--- config.mk ---
export PLATFORM = ihp-sg13g2
export DESIGN_NAME = hazard_ctrl
export DESIGN_NICKNAME = d
export VERILOG_FILES = /design/src/rtl/hazard_ctrl.sv
export SDC_FILE = /design/constraint.sdc
export NUM_CORES = 1
export LEC_CHECK = 0
export BUFFER_PORTS_ARGS = -buffer_cell sg13g2_buf_2
export CORE_AREA = 18 18 157 105
export CTS_CLUSTER_DIAMETER = 100
export CTS_CLUSTER_SIZE = 5
export DETAILED_ROUTE_END_ITERATION = 12
export DIE_AREA = 0 0 175 123
export GPL_ROUTABILITY_DRIVEN = 0
export GPL_TIMING_DRIVEN = 0
export PLACE_DENSITY = 0.83
export SYNTH_ARGS = -nofsm -noshare
export SYNTH_HDL_FRONTEND = slang
export SYNTH_SLANG_ARGS = --single-unit
--- constraint.sdc ---
create_clock -name clk -period 5.95 [get_ports clk]
set_input_delay 1.19 -clock clk [delete_from_list [all_inputs] [get_ports clk]]
set_output_delay 1.19 -clock clk [all_outputs]
set_load 0.1 [all_outputs]
--- src/rtl/hazard_ctrl.sv ---
// rtl/hazard_ctrl.sv - pipeline hazard controller: stalls, flushes, memory wait, halt
module hazard_ctrl (
  input  logic        clk,
  input  logic        rst,
  input  logic [4:0]  id_rs,
  input  logic [4:0]  id_rt,
  input  logic        id_use_rs,
  input  logic        id_use_rt,
  input  logic        ex_memtoreg,
  input  logic [4:0]  ex_wbregnum,
  input  logic        ex_busy,
  input  logic        ex_branch_taken,
  input  logic        mem_req,
  input  logic        mem_ready,
  input  logic        mem_syscall_halt,
  input  logic        go,
  output logic        pc_en,
  output logic        ifid_en,
  output logic        idex_en,
  output logic        exmem_en,
  output logic        memwb_en,
  output logic        ifid_clr,
  output logic        idex_clr,
  output logic        exmem_clr,
  output logic        memwb_clr,
  output logic        exmem_bb,
  output logic        halted,
  output logic        mem_timeout,
  output logic [31:0] stall_cnt,
  output logic [31:0] flush_cnt
);

  typedef enum logic [1:0] {S_RUN, S_MEMWAIT, S_HALT} state_t;

  state_t      state_q, state_d;
  logic [7:0]  wait_cnt_q, wait_cnt_d;
  logic        timeout_q, timeout_d;
  logic [31:0] stall_q, stall_d;
  logic [31:0] flush_q, flush_d;

  logic load_use;
  logic mem_wait;

  // Load in EX whose destination is a register the ID instruction actually reads
  assign load_use = ex_memtoreg && (ex_wbregnum != 5'd0) &&
                    ((id_use_rs && (id_rs == ex_wbregnum)) ||
                     (id_use_rt && (id_rt == ex_wbregnum)));

  // In MEMWAIT only mem_ready matters: the access is already outstanding
  assign mem_wait = ((state_q == S_RUN) && mem_req && !mem_ready) ||
                    ((state_q == S_MEMWAIT) && !mem_ready);

  // Stage controls by event priority, plus next-state for FSM and counters
  always_comb begin
    pc_en      = 1'b1;
    ifid_en    = 1'b1;
    idex_en    = 1'b1;
    exmem_en   = 1'b1;
    memwb_en   = 1'b1;
    ifid_clr   = 1'b0;
    idex_clr   = 1'b0;
    exmem_clr  = 1'b0;
    memwb_clr  = 1'b0;
    exmem_bb   = 1'b0;
    state_d    = state_q;
    wait_cnt_d = wait_cnt_q;
    timeout_d  = timeout_q;
    stall_d    = stall_q;
    flush_d    = flush_q;

    if (state_q == S_HALT) begin
      {pc_en, ifid_en, idex_en, exmem_en, memwb_en} = 5'b00000;
      if (go) state_d = S_RUN;
    end else if (mem_wait) begin
      {pc_en, ifid_en, idex_en, exmem_en, memwb_en} = 5'b00000;
      stall_d = stall_q + 32'd1;
      if (wait_cnt_q == 8'd254) begin
        state_d    = S_HALT;
        timeout_d  = 1'b1;
        wait_cnt_d = 8'd0;
      end else begin
        state_d    = S_MEMWAIT;
        wait_cnt_d = wait_cnt_q + 8'd1;
      end
    end else begin
      // RUN, or the MEMWAIT cycle in which memory completes
      state_d    = S_RUN;
      wait_cnt_d = 8'd0;
      if (mem_syscall_halt) begin
        {pc_en, ifid_en, idex_en, exmem_en} = 4'b0000;
        state_d = S_HALT;
      end else if (ex_busy) begin
        {pc_en, ifid_en, idex_en, exmem_en} = 4'b0000;
        exmem_bb = 1'b1;
        stall_d  = stall_q + 32'd1;
      end else if (ex_branch_taken) begin
        ifid_en  = 1'b0;
        idex_en  = 1'b0;
        ifid_clr = 1'b1;
        idex_clr = 1'b1;
        flush_d  = flush_q + 32'd1;
      end else if (load_use) begin
        pc_en    = 1'b0;
        ifid_en  = 1'b0;
        idex_en  = 1'b0;
        idex_clr = 1'b1;
        stall_d  = stall_q + 32'd1;
      end
    end

    // Reset holds every stage register cleared and frozen
    if (rst) begin
      {pc_en, ifid_en, idex_en, exmem_en, memwb_en} = 5'b00000;
      {ifid_clr, idex_clr, exmem_clr, memwb_clr}    = 4'b1111;
      exmem_bb = 1'b0;
    end
  end

  // FSM state, wait counter, sticky timeout and event counters
  always_ff @(posedge clk or posedge rst) begin
    if (rst) begin
      state_q    <= S_RUN;
      wait_cnt_q <= 8'd0;
      timeout_q  <= 1'b0;
      stall_q    <= 32'd0;
      flush_q    <= 32'd0;
    end else begin
      state_q    <= state_d;
      wait_cnt_q <= wait_cnt_d;
      timeout_q  <= timeout_d;
      stall_q    <= stall_d;
      flush_q    <= flush_d;
    end
  end

  assign halted      = (state_q == S_HALT);
  assign mem_timeout = timeout_q;
  assign stall_cnt   = stall_q;
  assign flush_cnt   = flush_q;

endmodule

==> results of run 1 <==
per-stage QoR:
step | hold WS, ps | total power, uW | area [um^2] | cells | setup slack [ps]
global placement | 270 | 989 | 7500 | 447 | 1230
finish | 283 | 1560 | 8410 | 488 | 2380
global route | 301 | 1600 | 8410 | 488 | 2250
CTS | 283 | 1560 | 8410 | 488 | 2390
detailed placement | 276 | 994 | 7640 | 466 | 2390
floorplan | 298 | 936 | 6580 | 346 | 645
power groups by stage:
stage	combinational, uW	sequential (uW)	clock (uW)
global route	241	761	598
floorplan	72.4	864	0
CTS	232	757	576
detailed placement	232	763	0
finish	231	757	568
global placement	226	762	0
layer usage:
layer   wire length, um  share of wire [%]  up-vias
Metal2             6680                 53     1290
Metal4              209                1.6        0
Metal5                0                  0        -
Metal3             5830                 46       33
Metal1                -                  -     1507
layout make-up:
cell class,instances,area (um^2)
Timing Repair Buffer,120,1050
Clock inverter,5,27.2
Clock buffer,17,749
Fill cell,505,3120
Buffer,11,88.9
Sequential cell,75,3670
Multi-Input combinational cell,244,2730
Inverter,16,87.1
worst min path at each step:
stage                   from       endpoint  cells past startpoint
2_1_floorplan  wait_cnt_q[7]  wait_cnt_q[7]                      2
3_3_place_gp   stall_cnt[31]  stall_cnt[31]                      1
3_5_place_dp   stall_cnt[31]  stall_cnt[31]                      1
4_1_cts        stall_cnt[31]  stall_cnt[31]                      1
5_1_grt        flush_cnt[31]  flush_cnt[31]                      1
6_report       stall_cnt[31]  stall_cnt[31]                      1
cells by family after synthesis:
| group | synth area share, % |
|---|---|
| simple gates | 21.5 |
| xor+xnor | 17.9 |
| flops | 55.8 |
| buf+inv | 2.67 |
| compound gates | 1.54 |
| mux | 0.551 |
layout by cell type, fill, tap and decap left out:
master	count
buf_2	102
dfrbpq_1	75
xnor2_1	57
nand3_1	28
buf_1	28
nand2_1	27
xor2_1	24
inv_1	21
nor2_1	20
nand4_1	20
buf_16	16
and2_1	13
nor3_1	10
nor4_1	6
nor2b_1	6
and4_1	5
o21ai_1	5
or2_1	4
and3_1	4
nor3_2	3
nand2b_1	2
a21oi_1	2
mux2_1	2
a221oi_1	1
buf_4	1
a22oi_1	1
nand2b_2	1
a21o_1	1
and3_2	1
nor4_2	1
buf_8	1
registers in the layout, indices dropped and copies added (netlist names):
| register | count |
|---|---|
| wait_cnt_q | 8 |
| stall_cnt | 32 |
| flush_cnt | 32 |
| mem_timeout | 1 |
| state_q | 2 |
critical path: cells and delay by family:
family / cells / cell delay [ps]
AOI/OAI and AO/OA: 1 / 390
and+or+nand+nor: 3 / 420
buffers and inverters: 3 / 380
==> report_table.html, run 1 <==
<table>
<tr><th>Metric</th><th>Value</th></tr>
<tr><th colspan="2">Power</th></tr>
<tr><td>Switching Power</td><td>368 uW</td></tr>
<tr><td>Pwr/cell area</td><td>185 mW/mm^2</td></tr>
<tr><td>Worst IR Drop VDD</td><td>2.29 mV</td></tr>
<tr><td>Sequential share of power</td><td>48.6%</td></tr>
<tr><td>Share of total power in the clock network</td><td>36.5%</td></tr>
<tr><td>Internal power contribution</td><td>1190 uW</td></tr>
<tr><td>Cell leakage power</td><td>0.258 uW</td></tr>
<tr><td>Share of total power in combinational logic</td><td>14.8%</td></tr>
<tr><td>Fraction of power spent switching nets</td><td>23.7%</td></tr>
<tr><th colspan="2">Yosys</th></tr>
<tr><td>Synth top area share</td><td>55.8%</td></tr>
<tr><td>Post-synthesis instance area</td><td>0.00658 mm^2</td></tr>
<tr><td>Register bit count reported by yosys</td><td>75</td></tr>
<tr><td>Top_reg_cell synth</td><td>dfrbpq_1</td></tr>
<tr><td>Post-synthesis sequential area ratio</td><td>55.8%</td></tr>
<tr><td>Top cells by instance count after synthesis</td><td>75 x dfrbpq_1, 57 x xnor2_1, 28 x nand3_1, 27 x nand2_1, 24 x xor2_1</td></tr>
<tr><td>Number of instances in the synthesized netlist</td><td>346</td></tr>
<tr><td>Dominant cells by area after synthesis</td><td>dfrbpq_1 56%, xnor2_1 13%, xor2_1 5.3%, nand3_1 3.9%, nand4_1 3.3%</td></tr>
<tr><td>Avg Synthesized Cell Area</td><td>19.0 um^2</td></tr>
<tr><td>Unique masters post-synth</td><td>29</td></tr>
<tr><td>Area leader, netlist</td><td>dfrbpq_1</td></tr>
<tr><td>Mapped Nets</td><td>372</td></tr>
<tr><td>Leading cell type by number of instances after synthesis</td><td>dfrbpq_1</td></tr>
<tr><td>Yosys warnings</td><td>1</td></tr>
<tr><th colspan="2">Worst setup path</th></tr>
<tr><td>Highest cell delay on the worst timing path</td><td>390 ps</td></tr>
<tr><td>Series of cell instances along the critical path</td><td>buf_2 -&gt; or2_1 -&gt; a221oi_1 -&gt; nand2_1 -&gt; nor3_1 -&gt; buf_1 -&gt; buf_2</td></tr>
<tr><td>Worst reg2reg path depth</td><td>8</td></tr>
<tr><td>Most used cell along the critical path</td><td>buf_2</td></tr>
<tr><td>Launch instance of the worst register-to-register path</td><td>state_q[0]</td></tr>
<tr><td>Minimum setup slack among reg-to-reg paths</td><td>4020 ps</td></tr>
<tr><td>Timing endpoint of the critical path</td><td>ifid_en</td></tr>
<tr><td>Cell with the largest stage delay on the worst path</td><td>a221oi_1</td></tr>
<tr><td>Terminus of the critical flop-to-flop path</td><td>flush_cnt[28]</td></tr>
<tr><td>Required time worst endpoint</td><td>4760 ps</td></tr>
<tr><td>Crit Path Class</td><td>primary input to output pin</td></tr>
<tr><td>Maximum net fanout on the critical path</td><td>6</td></tr>
<tr><td>Worst setup path startpoint</td><td>mem_req</td></tr>
<tr><td>Signal arrival time at the worst endpoint</td><td>2380 ps</td></tr>
<tr><td>Type of origin of the critical path</td><td>primary input</td></tr>
<tr><td>CP Capture Type</td><td>output pin</td></tr>
<tr><th colspan="2">Global routing</th></tr>
<tr><td>Remaining Overflow, GRT</td><td>0</td></tr>
<tr><td>Vias in the first global route</td><td>3063</td></tr>
<tr><td>Metal3 GRT Util</td><td>13.5%</td></tr>
<tr><td>First-pass GRT wire length</td><td>19800 um</td></tr>
<tr><td>Grt Metal4 use</td><td>0.105%</td></tr>
<tr><td>Metal2 capacity usage during global routing</td><td>19.1%</td></tr>
<tr><td>Global-route usage over all layers</td><td>8.02%</td></tr>
<tr><td>Maximum number of pins on one net before global-route repair</td><td>17</td></tr>
<tr><td>Most used routing layer</td><td>Metal2</td></tr>
<tr><td>Antenna violations before repair</td><td>0</td></tr>
<tr><th colspan="2">Timing</th></tr>
<tr><td>Time the worst path needs with I/O delays and setup</td><td>3570 ps</td></tr>
<tr><td>Largest clock skew in the final design</td><td>7.70 ps</td></tr>
<tr><td>Worst slew margin relative to its limit</td><td>81.2%</td></tr>
<tr><td>Post-route clock period utilization</td><td>60.0%</td></tr>
<tr><td>Slew of the pin with the lowest slew margin</td><td>471 ps</td></tr>
<tr><td>Fmax</td><td>280 MHz</td></tr>
<tr><td>Final number of max-transition violations</td><td>0</td></tr>
<tr><td>Number of hold violations in the final report</td><td>0</td></tr>
<tr><td>Unrepaired setup endpoints after global routing</td><td>no</td></tr>
<tr><td>Number of max-fanout violations in the final report</td><td>1</td></tr>
<tr><td>Setup tns final</td><td>0 ps</td></tr>
<tr><td>Number of setup violations in the final report</td><td>0</td></tr>
<tr><th colspan="2">CTS</th></tr>
<tr><td>Clock Sinks</td><td>75</td></tr>
<tr><td>Cell at the root of the clock tree</td><td>buf_8</td></tr>
<tr><td>Total CTS buffers</td><td>17</td></tr>
<tr><td>Setup repair bufs after CTS</td><td>0</td></tr>
<tr><td>CTS Buffer Depth</td><td>2</td></tr>
<tr><td>Post_cts resized</td><td>0</td></tr>
<tr><td>Clock latency on the worst-skew pair</td><td>290 ps</td></tr>
<tr><td>Clock transition at the registers of the reported paths</td><td>30 ps</td></tr>
<tr><td>CTS H-tree lvls</td><td>4</td></tr>
<tr><td>Clock tree from TritonCTS</td><td>done</td></tr>
<tr><td>Count of hold-fix buffers inserted at cts</td><td>0</td></tr>
<tr><th colspan="2">Floorplan</th></tr>
<tr><td>Effective utilization at floorplan</td><td>57.0%</td></tr>
<tr><td>Die height</td><td>123 um</td></tr>
<tr><td>Boundary pin count</td><td>102</td></tr>
<tr><td>TAP cells</td><td>0</td></tr>
<tr><td>Core area</td><td>0.0115 mm^2</td></tr>
<tr><td>Die footprint</td><td>0.0215 mm^2</td></tr>
<tr><td>Site Rows</td><td>22</td></tr>
<tr><td>Width of the die</td><td>175 um</td></tr>
<tr><th colspan="2">Detailed routing</th></tr>
<tr><td>DRC marker count from the first detailed-route iteration</td><td>138</td></tr>
<tr><td>Total number of vias</td><td>2830</td></tr>
<tr><td>Remaining antenna violation count after routing</td><td>0</td></tr>
<tr><td>Detailed-route wire length per cell</td><td>26.1 um</td></tr>
<tr><td>Final routed wirelength across all metal layers</td><td>12700 um</td></tr>
<tr><td>Number of detailed-routing iterations run before antenna repair</td><td>4</td></tr>
<tr><td>Vias per Instance</td><td>5.80</td></tr>
<tr><td>Post-detailed-route DRC marker count</td><td>0</td></tr>
<tr><th colspan="2">Final layout</th></tr>
<tr><td>Share of post-route cells with drive strength above 1</td><td>25.8%</td></tr>
<tr><td>Final Util</td><td>72.9%</td></tr>
<tr><td>Final net count</td><td>511</td></tr>
<tr><td>Synthesis-to-layout area growth</td><td>27.8%</td></tr>
<tr><td>Count of antenna diodes in the layout</td><td>0</td></tr>
<tr><th colspan="2">Status</th></tr>
<tr><td>Outcome</td><td>complete, but fails checks</td></tr>
<tr><td>Violated checks</td><td>fanout limit</td></tr>
<tr><th colspan="2">Worst hold path</th></tr>
<tr><td>Classification of the worst-slack hold path</td><td>flip-flop to flip-flop</td></tr>
<tr><th colspan="2">Placed design</th></tr>
<tr><td>Detailed placement HPWL</td><td>10000 um</td></tr>
<tr><td>Buffers on Ports</td><td>101</td></tr>
<tr><th colspan="2">Run</th></tr>
<tr><td>Reported max-cap violation count</td><td>0</td></tr>
</table>
Note: power is estimated with default switching activity, not from simulation.
==> inputs of run 2 (changes only) <==
--- a/config.mk
+++ b/config.mk
@@ -6,14 +6,14 @@
 export NUM_CORES = 1
 export LEC_CHECK = 0
 export BUFFER_PORTS_ARGS = -buffer_cell sg13g2_buf_2
-export CORE_AREA = 18 18 157 105
+export CORE_AREA = 18 18 163 109
 export CTS_CLUSTER_DIAMETER = 100
 export CTS_CLUSTER_SIZE = 5
 export DETAILED_ROUTE_END_ITERATION = 12
-export DIE_AREA = 0 0 175 123
+export DIE_AREA = 0 0 181 127
 export GPL_ROUTABILITY_DRIVEN = 0
 export GPL_TIMING_DRIVEN = 0
-export PLACE_DENSITY = 0.83
+export PLACE_DENSITY = 0.76
 export SYNTH_ARGS = -nofsm -noshare
 export SYNTH_HDL_FRONTEND = slang
 export SYNTH_SLANG_ARGS = --single-unit
==> constraint.sdc (replaced) <==
create_clock -name clk -period 3.65 [get_ports clk]
set_input_delay 0.73 -clock clk [delete_from_list [all_inputs] [get_ports clk]]
set_output_delay 0.73 -clock clk [all_outputs]
set_load 0.1 [all_outputs]
==> run 2 against run 1 <==
  * The run still ends with fanout limit unresolved
  * First-iteration DRC count decreased by 0.72%
  * Worst hold slack got worse by 1.0 ps
  * Combinational power increased by 62%
  * Utilization decreased by 5.9 points
  * Non-clock buffer count unchanged
  * Register-to-register slack got worse by 2300 ps
  * Clock power increased by 63%
  * Die area increased by 6.8%
  * Count of clock-buffer cells in the layout unchanged
  * Sequential share of layout area about the same
  * Sequential power increased by 62%
  * Final cell count unchanged
  * Critical path type unchanged
  * Largest cell class unchanged
==> report_table.html, run 2 (synthesized netlist as in run 1, its figures left out) <==
<table>
<tr><th>Metric</th><th>Value</th></tr>
<tr><th colspan="2">CTS</th></tr>
<tr><td>Clock transition at the registers of the reported paths</td><td>30 ps</td></tr>
<tr><td>Setup repair bufs after CTS</td><td>0</td></tr>
<tr><td>CTS H-tree lvls</td><td>4</td></tr>
<tr><td>Cell at the root of the clock tree</td><td>buf_8</td></tr>
<tr><td>Post_cts resized</td><td>0</td></tr>
<tr><td>Clock Sinks</td><td>75</td></tr>
<tr><td>Total CTS buffers</td><td>17</td></tr>
<tr><td>Clock latency on the worst-skew pair</td><td>290 ps</td></tr>
<tr><td>Count of hold-fix buffers inserted at cts</td><td>0</td></tr>
<tr><td>Clock tree from TritonCTS</td><td>done</td></tr>
<tr><td>CTS Buffer Depth</td><td>2</td></tr>
<tr><th colspan="2">Timing</th></tr>
<tr><td>Setup tns final</td><td>0 ps</td></tr>
<tr><td>Post-route clock period utilization</td><td>72.0%</td></tr>
<tr><td>Final number of max-transition violations</td><td>0</td></tr>
<tr><td>Time the worst path needs with I/O delays and setup</td><td>2630 ps</td></tr>
<tr><td>Fmax</td><td>381 MHz</td></tr>
<tr><td>Unrepaired setup endpoints after global routing</td><td>no</td></tr>
<tr><td>Worst slew margin relative to its limit</td><td>81.0%</td></tr>
<tr><td>Number of setup violations in the final report</td><td>0</td></tr>
<tr><td>Largest clock skew in the final design</td><td>7.52 ps</td></tr>
<tr><td>Number of max-fanout violations in the final report</td><td>1</td></tr>
<tr><td>Slew of the pin with the lowest slew margin</td><td>476 ps</td></tr>
<tr><td>Worst slack on hold paths</td><td>282 ps</td></tr>
<tr><td>Number of hold violations in the final report</td><td>0</td></tr>
<tr><th colspan="2">Global routing</th></tr>
<tr><td>Metal3 GRT Util</td><td>13.4%</td></tr>
<tr><td>Remaining Overflow, GRT</td><td>0</td></tr>
<tr><td>Maximum number of pins on one net before global-route repair</td><td>17</td></tr>
<tr><td>Grt Metal4 use</td><td>0%</td></tr>
<tr><td>Vias in the first global route</td><td>3115</td></tr>
<tr><td>Global-route usage over all layers</td><td>7.93%</td></tr>
<tr><td>First-pass GRT wire length</td><td>20800 um</td></tr>
<tr><td>Metal2 capacity usage during global routing</td><td>19.0%</td></tr>
<tr><td>Most used routing layer</td><td>Metal2</td></tr>
<tr><td>Antenna violations before repair</td><td>0</td></tr>
<tr><th colspan="2">Worst hold path</th></tr>
<tr><td>Worst min-delay path endpoint</td><td>mem_timeout</td></tr>
<tr><td>Start point of the worst hold path</td><td>mem_timeout</td></tr>
<tr><td>Classification of the worst-slack hold path</td><td>flip-flop to flip-flop</td></tr>
<tr><td>Hold Crit Depth</td><td>1</td></tr>
<tr><th colspan="2">Power</th></tr>
<tr><td>Worst IR Drop VDD</td><td>15.5 mV</td></tr>
<tr><td>Cell leakage power</td><td>0.321 uW</td></tr>
<tr><td>Final Total Pwr</td><td>2530 uW</td></tr>
<tr><td>Pwr/cell area</td><td>301 mW/mm^2</td></tr>
<tr><th colspan="2">Worst setup path</th></tr>
<tr><td>Most used cell along the critical path</td><td>buf_1</td></tr>
<tr><td>CP Capture Type</td><td>output pin</td></tr>
<tr><td>Type of origin of the critical path</td><td>primary input</td></tr>
<tr><td>Series of cell instances along the critical path</td><td>buf_2 -&gt; inv_2 -&gt; buf_1 -&gt; buf_1 -&gt; buf_1 -&gt; nand2_1 -&gt; nor3_2 -&gt; buf_1 -&gt; buf_2</td></tr>
<tr><td>Required time worst endpoint</td><td>2920 ps</td></tr>
<tr><td>Signal arrival time at the worst endpoint</td><td>1900 ps</td></tr>
<tr><td>Highest cell delay on the worst timing path</td><td>230 ps</td></tr>
<tr><td>Worst reg2reg path depth</td><td>8</td></tr>
<tr><td>Maximum net fanout on the critical path</td><td>8</td></tr>
<tr><td>Minimum setup slack among reg-to-reg paths</td><td>1700 ps</td></tr>
<tr><td>Launch instance of the worst register-to-register path</td><td>state_q[0]</td></tr>
<tr><td>Crit Path Class</td><td>primary input to output pin</td></tr>
<tr><td>Terminus of the critical flop-to-flop path</td><td>flush_cnt[21]</td></tr>
<tr><td>Cell with the largest stage delay on the worst path</td><td>buf_1</td></tr>
<tr><th colspan="2">Final layout</th></tr>
<tr><td>Count of antenna diodes in the layout</td><td>0</td></tr>
<tr><td>Final net count</td><td>511</td></tr>
<tr><td>Leading cell type in the layout, fill and taps excluded</td><td>buf_2</td></tr>
<tr><td>Share of post-route cells with drive strength above 1</td><td>26.2%</td></tr>
<tr><td>Synthesis-to-layout area growth</td><td>28.0%</td></tr>
<tr><td>Non-Filler Instances</td><td>488</td></tr>
<tr><td>Highest-count cells in the layout ignoring fill and taps</td><td>102 x buf_2, 75 x dfrbpq_1, 57 x xnor2_1</td></tr>
<tr><td>Final Util</td><td>67.0%</td></tr>
<tr><th colspan="2">Placed design</th></tr>
<tr><td>Placed cell count</td><td>466</td></tr>
<tr><td>Buffers on Ports</td><td>101</td></tr>
<tr><td>Detailed placement HPWL</td><td>10100 um</td></tr>
<tr><th colspan="2">Detailed routing</th></tr>
<tr><td>Detailed-route wire length per cell</td><td>26.4 um</td></tr>
<tr><td>Number of detailed-routing iterations run before antenna repair</td><td>5</td></tr>
<tr><td>DRC marker count from the first detailed-route iteration</td><td>137</td></tr>
<tr><td>Remaining antenna violation count after routing</td><td>0</td></tr>
<tr><td>Vias per Instance</td><td>5.76</td></tr>
<tr><td>Post-detailed-route DRC marker count</td><td>0</td></tr>
<tr><td>Final routed wirelength across all metal layers</td><td>12900 um</td></tr>
<tr><td>Total number of vias</td><td>2813</td></tr>
<tr><th colspan="2">Floorplan</th></tr>
<tr><td>Core area</td><td>0.0126 mm^2</td></tr>
<tr><td>Die footprint</td><td>0.0230 mm^2</td></tr>
<tr><td>Boundary pin count</td><td>102</td></tr>
<tr><td>Width of the die</td><td>181 um</td></tr>
<tr><td>Die height</td><td>127 um</td></tr>
<tr><td>TAP cells</td><td>0</td></tr>
<tr><td>Effective utilization at floorplan</td><td>52.4%</td></tr>
<tr><td>Site Rows</td><td>23</td></tr>
<tr><th colspan="2">Run</th></tr>
<tr><td>Reported max-cap violation count</td><td>0</td></tr>
<tr><th colspan="2">Status</th></tr>
<tr><td>Outcome</td><td>complete, but fails checks</td></tr>
<tr><td>Violated checks</td><td>fanout limit</td></tr>
</table>
## run 2: changes by cell type in the layout (fill, tap and decap cells not counted)
cell	before	now
inv_2	0	1
inv_1	21	20
nor3_1	10	9
nor3_2	3	4
## run 2: through the flow
stage	instance area (um^2)	setup WS [ps]
after floorplan	6590	220
after global placement	7510	658
after detailed placement	7640	1010
after CTS	8420	1000
after global routing	8420	909
final	8420	1020
## run 2: area by class of cell
class	count	area, um^2
plain buffers	11	88.9
clock buffers	17	749
clock inverters	5	27.2
fillers	588	4140
inverters	16	88.9
multi-input cells	244	2740
flip-flops and latches	75	3670
repair buffers	120	1050
## run 2: metal layers
metal | routed length, um | share of wire, %
Metal2 | 6590 | 51
Metal3 | 6190 | 48
Metal4 | 119 | 0.92
Metal5 | 0 | 0
## run 2: critical path: cells and delay by family
kind,cells,cell delay (ps)
AND/OR/NAND/NOR,2,260
buffers and inverters,7,930
## run 2: worst max-delay path by stage
stage,from,to,slack (ps),cells past startpoint
3_5_place_dp,rst,ifid_en,1010,9
3_3_place_gp,rst,ifid_en,660,6
5_1_grt,rst,ifid_en,910,9
2_1_floorplan,mem_req,exmem_bb,220,4
4_1_cts,rst,ifid_en,1000,9
6_report,rst,ifid_en,1020,9
## run 2: where the power goes
group | switching, uW | internal, uW
logic | 286 | 88.5
registers | 43.9 | 1190
clock network | 267 | 658
total | 597 | 1940
==> inputs of run 3 (changes only) <==
--- a/config.mk
+++ b/config.mk
@@ -5,12 +5,13 @@
 export SDC_FILE = /design/constraint.sdc
 export NUM_CORES = 1
 export LEC_CHECK = 0
+export ABC_AREA = 1
 export BUFFER_PORTS_ARGS = -buffer_cell sg13g2_buf_2
-export CORE_AREA = 18 18 163 109
+export CORE_AREA = 18 18 162 108
 export CTS_CLUSTER_DIAMETER = 100
 export CTS_CLUSTER_SIZE = 5
 export DETAILED_ROUTE_END_ITERATION = 12
-export DIE_AREA = 0 0 181 127
+export DIE_AREA = 0 0 180 126
 export GPL_ROUTABILITY_DRIVEN = 0
 export GPL_TIMING_DRIVEN = 0
 export PLACE_DENSITY = 0.76
==> constraint.sdc (replaced) <==
create_clock -name clk -period 2.7 [get_ports clk]
set_input_delay 0.54 -clock clk [delete_from_list [all_inputs] [get_ports clk]]
set_output_delay 0.54 -clock clk [all_outputs]
set_load 0.1 [all_outputs]
==> run 3 against run 2 <==
  * Final cell count rose by 4.5%
  * Final area shrank 1.9%
  * The flow still finishes with violations (fanout limit)
  * Register-to-register slack worse by 960 ps
  * Area after synthesis down 1.9%
  * First-iteration DRC count down 17%
  * Sequential cell count is the same
  * Setup slack worse by 400 ps
==> report_table.html, run 3 <==
<table>
<tr><th>Metric</th><th>Value</th></tr>
<tr><th colspan="2">Yosys</th></tr>
<tr><td>Mapped Nets</td><td>398</td></tr>
<tr><td>Dominant cells by area after synthesis</td><td>dfrbpq_1 57%, xnor2_1 8.1%, nand2_1 4.5%, nor2_1 4.2%, inv_1 4.0%</td></tr>
<tr><td>Top_reg_cell synth</td><td>dfrbpq_1</td></tr>
<tr><td>Leading cell type by number of instances after synthesis</td><td>dfrbpq_1</td></tr>
<tr><td>Number of instances in the synthesized netlist</td><td>372</td></tr>
<tr><td>Top cells by instance count after synthesis</td><td>75 x dfrbpq_1, 47 x inv_1, 40 x nand2_1, 37 x nor2_1, 36 x xnor2_1</td></tr>
<tr><td>Yosys warnings</td><td>1</td></tr>
<tr><td>Avg Synthesized Cell Area</td><td>17.3 um^2</td></tr>
<tr><td>Post-synthesis instance area</td><td>0.00645 mm^2</td></tr>
<tr><td>Post-synthesis sequential area ratio</td><td>56.9%</td></tr>
<tr><td>Area leader, netlist</td><td>dfrbpq_1</td></tr>
<tr><td>Register bit count reported by yosys</td><td>75</td></tr>
<tr><td>Synth top area share</td><td>56.9%</td></tr>
<tr><td>Unique masters post-synth</td><td>25</td></tr>
<tr><th colspan="2">Timing</th></tr>
<tr><td>Unrepaired setup endpoints after global routing</td><td>no</td></tr>
<tr><td>Post-route clock period utilization</td><td>77.1%</td></tr>
<tr><td>Number of hold violations in the final report</td><td>0</td></tr>
<tr><td>Fmax</td><td>481 MHz</td></tr>
<tr><td>Number of setup violations in the final report</td><td>0</td></tr>
<tr><td>Final number of max-transition violations</td><td>0</td></tr>
<tr><td>Time the worst path needs with I/O delays and setup</td><td>2080 ps</td></tr>
<tr><td>Worst slew margin relative to its limit</td><td>87.4%</td></tr>
<tr><td>Slew of the pin with the lowest slew margin</td><td>317 ps</td></tr>
<tr><td>Setup tns final</td><td>0 ps</td></tr>
<tr><td>Worst slack on hold paths</td><td>280 ps</td></tr>
<tr><td>Number of max-fanout violations in the final report</td><td>1</td></tr>
<tr><td>Largest clock skew in the final design</td><td>5.76 ps</td></tr>
<tr><th colspan="2">CTS</th></tr>
<tr><td>CTS H-tree lvls</td><td>4</td></tr>
<tr><td>Cell at the root of the clock tree</td><td>buf_8</td></tr>
<tr><td>Clock tree from TritonCTS</td><td>done</td></tr>
<tr><td>Post_cts resized</td><td>0</td></tr>
<tr><td>Clock transition at the registers of the reported paths</td><td>30 ps</td></tr>
<tr><td>Setup repair bufs after CTS</td><td>0</td></tr>
<tr><td>Count of hold-fix buffers inserted at cts</td><td>0</td></tr>
<tr><td>Clock Sinks</td><td>75</td></tr>
<tr><td>Clock latency on the worst-skew pair</td><td>290 ps</td></tr>
<tr><td>CTS Buffer Depth</td><td>2</td></tr>
<tr><td>Total CTS buffers</td><td>17</td></tr>
<tr><th colspan="2">Final layout</th></tr>
<tr><td>Highest-count cells in the layout ignoring fill and taps</td><td>101 x buf_2, 75 x dfrbpq_1, 51 x inv_1</td></tr>
<tr><td>Final net count</td><td>533</td></tr>
<tr><td>Synthesis-to-layout area growth</td><td>28.0%</td></tr>
<tr><td>Share of post-route cells with drive strength above 1</td><td>25.7%</td></tr>
<tr><td>Count of antenna diodes in the layout</td><td>0</td></tr>
<tr><td>Number of filler instances in the final layout</td><td>608</td></tr>
<tr><td>Leading cell type in the layout, fill and taps excluded</td><td>buf_2</td></tr>
<tr><th colspan="2">Worst setup path</th></tr>
<tr><td>CP Capture Type</td><td>flip-flop</td></tr>
<tr><td>Type of origin of the critical path</td><td>primary input</td></tr>
<tr><td>Signal arrival time at the worst endpoint</td><td>2250 ps</td></tr>
<tr><td>Required time worst endpoint</td><td>2870 ps</td></tr>
<tr><td>Maximum net fanout on the critical path</td><td>8</td></tr>
<tr><td>Minimum setup slack among reg-to-reg paths</td><td>740 ps</td></tr>
<tr><td>Crit Path Class</td><td>primary input to flip-flop</td></tr>
<tr><th colspan="2">Floorplan</th></tr>
<tr><td>Die footprint</td><td>0.0227 mm^2</td></tr>
<tr><td>Core area</td><td>0.0125 mm^2</td></tr>
<tr><td>TAP cells</td><td>0</td></tr>
<tr><td>Die height</td><td>126 um</td></tr>
<tr><td>Effective utilization at floorplan</td><td>51.7%</td></tr>
<tr><td>Site Rows</td><td>23</td></tr>
<tr><td>Width of the die</td><td>180 um</td></tr>
<tr><td>Boundary pin count</td><td>102</td></tr>
<tr><th colspan="2">Global routing</th></tr>
<tr><td>First-pass GRT wire length</td><td>19000 um</td></tr>
<tr><td>Global-route usage over all layers</td><td>7.39%</td></tr>
<tr><td>Vias in the first global route</td><td>2954</td></tr>
<tr><td>Remaining Overflow, GRT</td><td>0</td></tr>
<tr><td>Maximum number of pins on one net before global-route repair</td><td>17</td></tr>
<tr><td>Antenna violations before repair</td><td>0</td></tr>
<tr><th colspan="2">Detailed routing</th></tr>
<tr><td>Final routed wirelength across all metal layers</td><td>12100 um</td></tr>
<tr><td>Post-detailed-route DRC marker count</td><td>0</td></tr>
<tr><td>Number of detailed-routing iterations run before antenna repair</td><td>4</td></tr>
<tr><td>Remaining antenna violation count after routing</td><td>0</td></tr>
<tr><td>Vias per Instance</td><td>5.55</td></tr>
<tr><td>DRC marker count from the first detailed-route iteration</td><td>114</td></tr>
<tr><td>Total number of vias</td><td>2830</td></tr>
<tr><td>Detailed-route wire length per cell</td><td>23.7 um</td></tr>
<tr><th colspan="2">Power</th></tr>
<tr><td>Worst IR Drop VDD</td><td>9.61 mV</td></tr>
<tr><td>Cell leakage power</td><td>0.321 uW</td></tr>
<tr><td>Pwr/cell area</td><td>441 mW/mm^2</td></tr>
<tr><th colspan="2">Status</th></tr>
<tr><td>Violated checks</td><td>fanout limit</td></tr>
<tr><td>Outcome</td><td>complete, but fails checks</td></tr>
<tr><th colspan="2">Run</th></tr>
<tr><td>Reported max-cap violation count</td><td>0</td></tr>
<tr><th colspan="2">Placed design</th></tr>
<tr><td>Detailed placement HPWL</td><td>9680 um</td></tr>
<tr><td>Buffers on Ports</td><td>101</td></tr>
<tr><th colspan="2">Worst hold path</th></tr>
<tr><td>Classification of the worst-slack hold path</td><td>flip-flop to flip-flop</td></tr>
</table>
==> run 3: cell types whose count changed after synthesis, moves of 7 or more <==
cell | before | now
inv_1 | 16 | 47
xnor2_1 | 57 | 36
nor2_1 | 20 | 37
nor2b_1 | 6 | 20
nand2_1 | 27 | 40
a21oi_1 | 2 | 10
and2_1 | 13 | 5
nand3_1 | 28 | 20
nor3_1 | 10 | 18
xor2_1 | 24 | 17
==> run 3: path summary, 6_finish.rpt <==
path,start,end,cells past startpoint
max in group asynchronous,rst,wait_cnt_q[0],5
min in group asynchronous,rst,flush_cnt[21],3
min reg2reg,mem_timeout,mem_timeout,2
min,mem_timeout,mem_timeout,2
max reg2reg,stall_cnt[0],stall_cnt[30],11
max,ex_wbregnum[1],stall_cnt[30],14
==> run 3: report_power, final <==
group	internal [uW]	switching (uW)	total (uW)
sequential	1650	66.8	1710
clock	890	358	1250
combinational	144	538	682
total	2680	963	3640
==> run 3: critical path, stage by stage <==
cell	delay (ps)
buf_2	70
inv_1	70
nor2_1	50
nor3_1	100
nand3_1	110
nand2_1	70
nand3_1	120
a21oi_2	140
buf_1	200
nand4_1	270
nor3_2	280
nand3_1	120
nand2_1	60
nand2_1	40
==> run 3: per-stage QoR <==
stage | worst slack [ps] | total power [uW] | cells | area, um^2 | utilization (%)
after floorplan | -360 | 2250 | 372 | 6460 | -
after global placement | 362 | 2390 | 473 | 7380 | 59.1
after detailed placement | 341 | 2410 | 488 | 7480 | 60.0
after CTS | 617 | 3670 | 510 | 8260 | 66.2
after global routing | 476 | 3760 | 510 | 8260 | 66.2
final | 619 | 3640 | 510 | 8260 | 66.2
==> run 3: cells by family (layout without fill, tap and decap cells) <==
kind of cell,Yosys count,after routing,share of synthesized area (%)
AND/OR/NAND/NOR,172,172,23.6
flip-flops,75,75,56.9
XOR/XNOR,53,53,11.9
buffers and inverters,51,189,4.41
AO/OA/AOI/OAI,21,21,3.15
==> run 3: area by class of cell <==
cell class / instances / area, um^2 / share of cell area, %
Buffer: 4 / 29.0 / 0.351
Clock buffer: 17 / 749 / 9.07
Clock inverter: 5 / 27.2 / 0.329
Inverter: 47 / 258 / 3.12
Multi-Input combinational cell: 246 / 2500 / 30.2
Sequential cell: 75 / 3670 / 44.5
Timing Repair Buffer: 116 / 1030 / 12.4
==> run 3: metal layers <==
metal   track usage, %  up-vias  share of wire [%]  wire length [um]
Metal5               0        -                  0                 0
Metal4          0.0816        0                1.1               134
Metal3            12.1       31                 45              5380
Metal2            18.1     1271                 54              6550
Metal1               -     1528                  -                 -
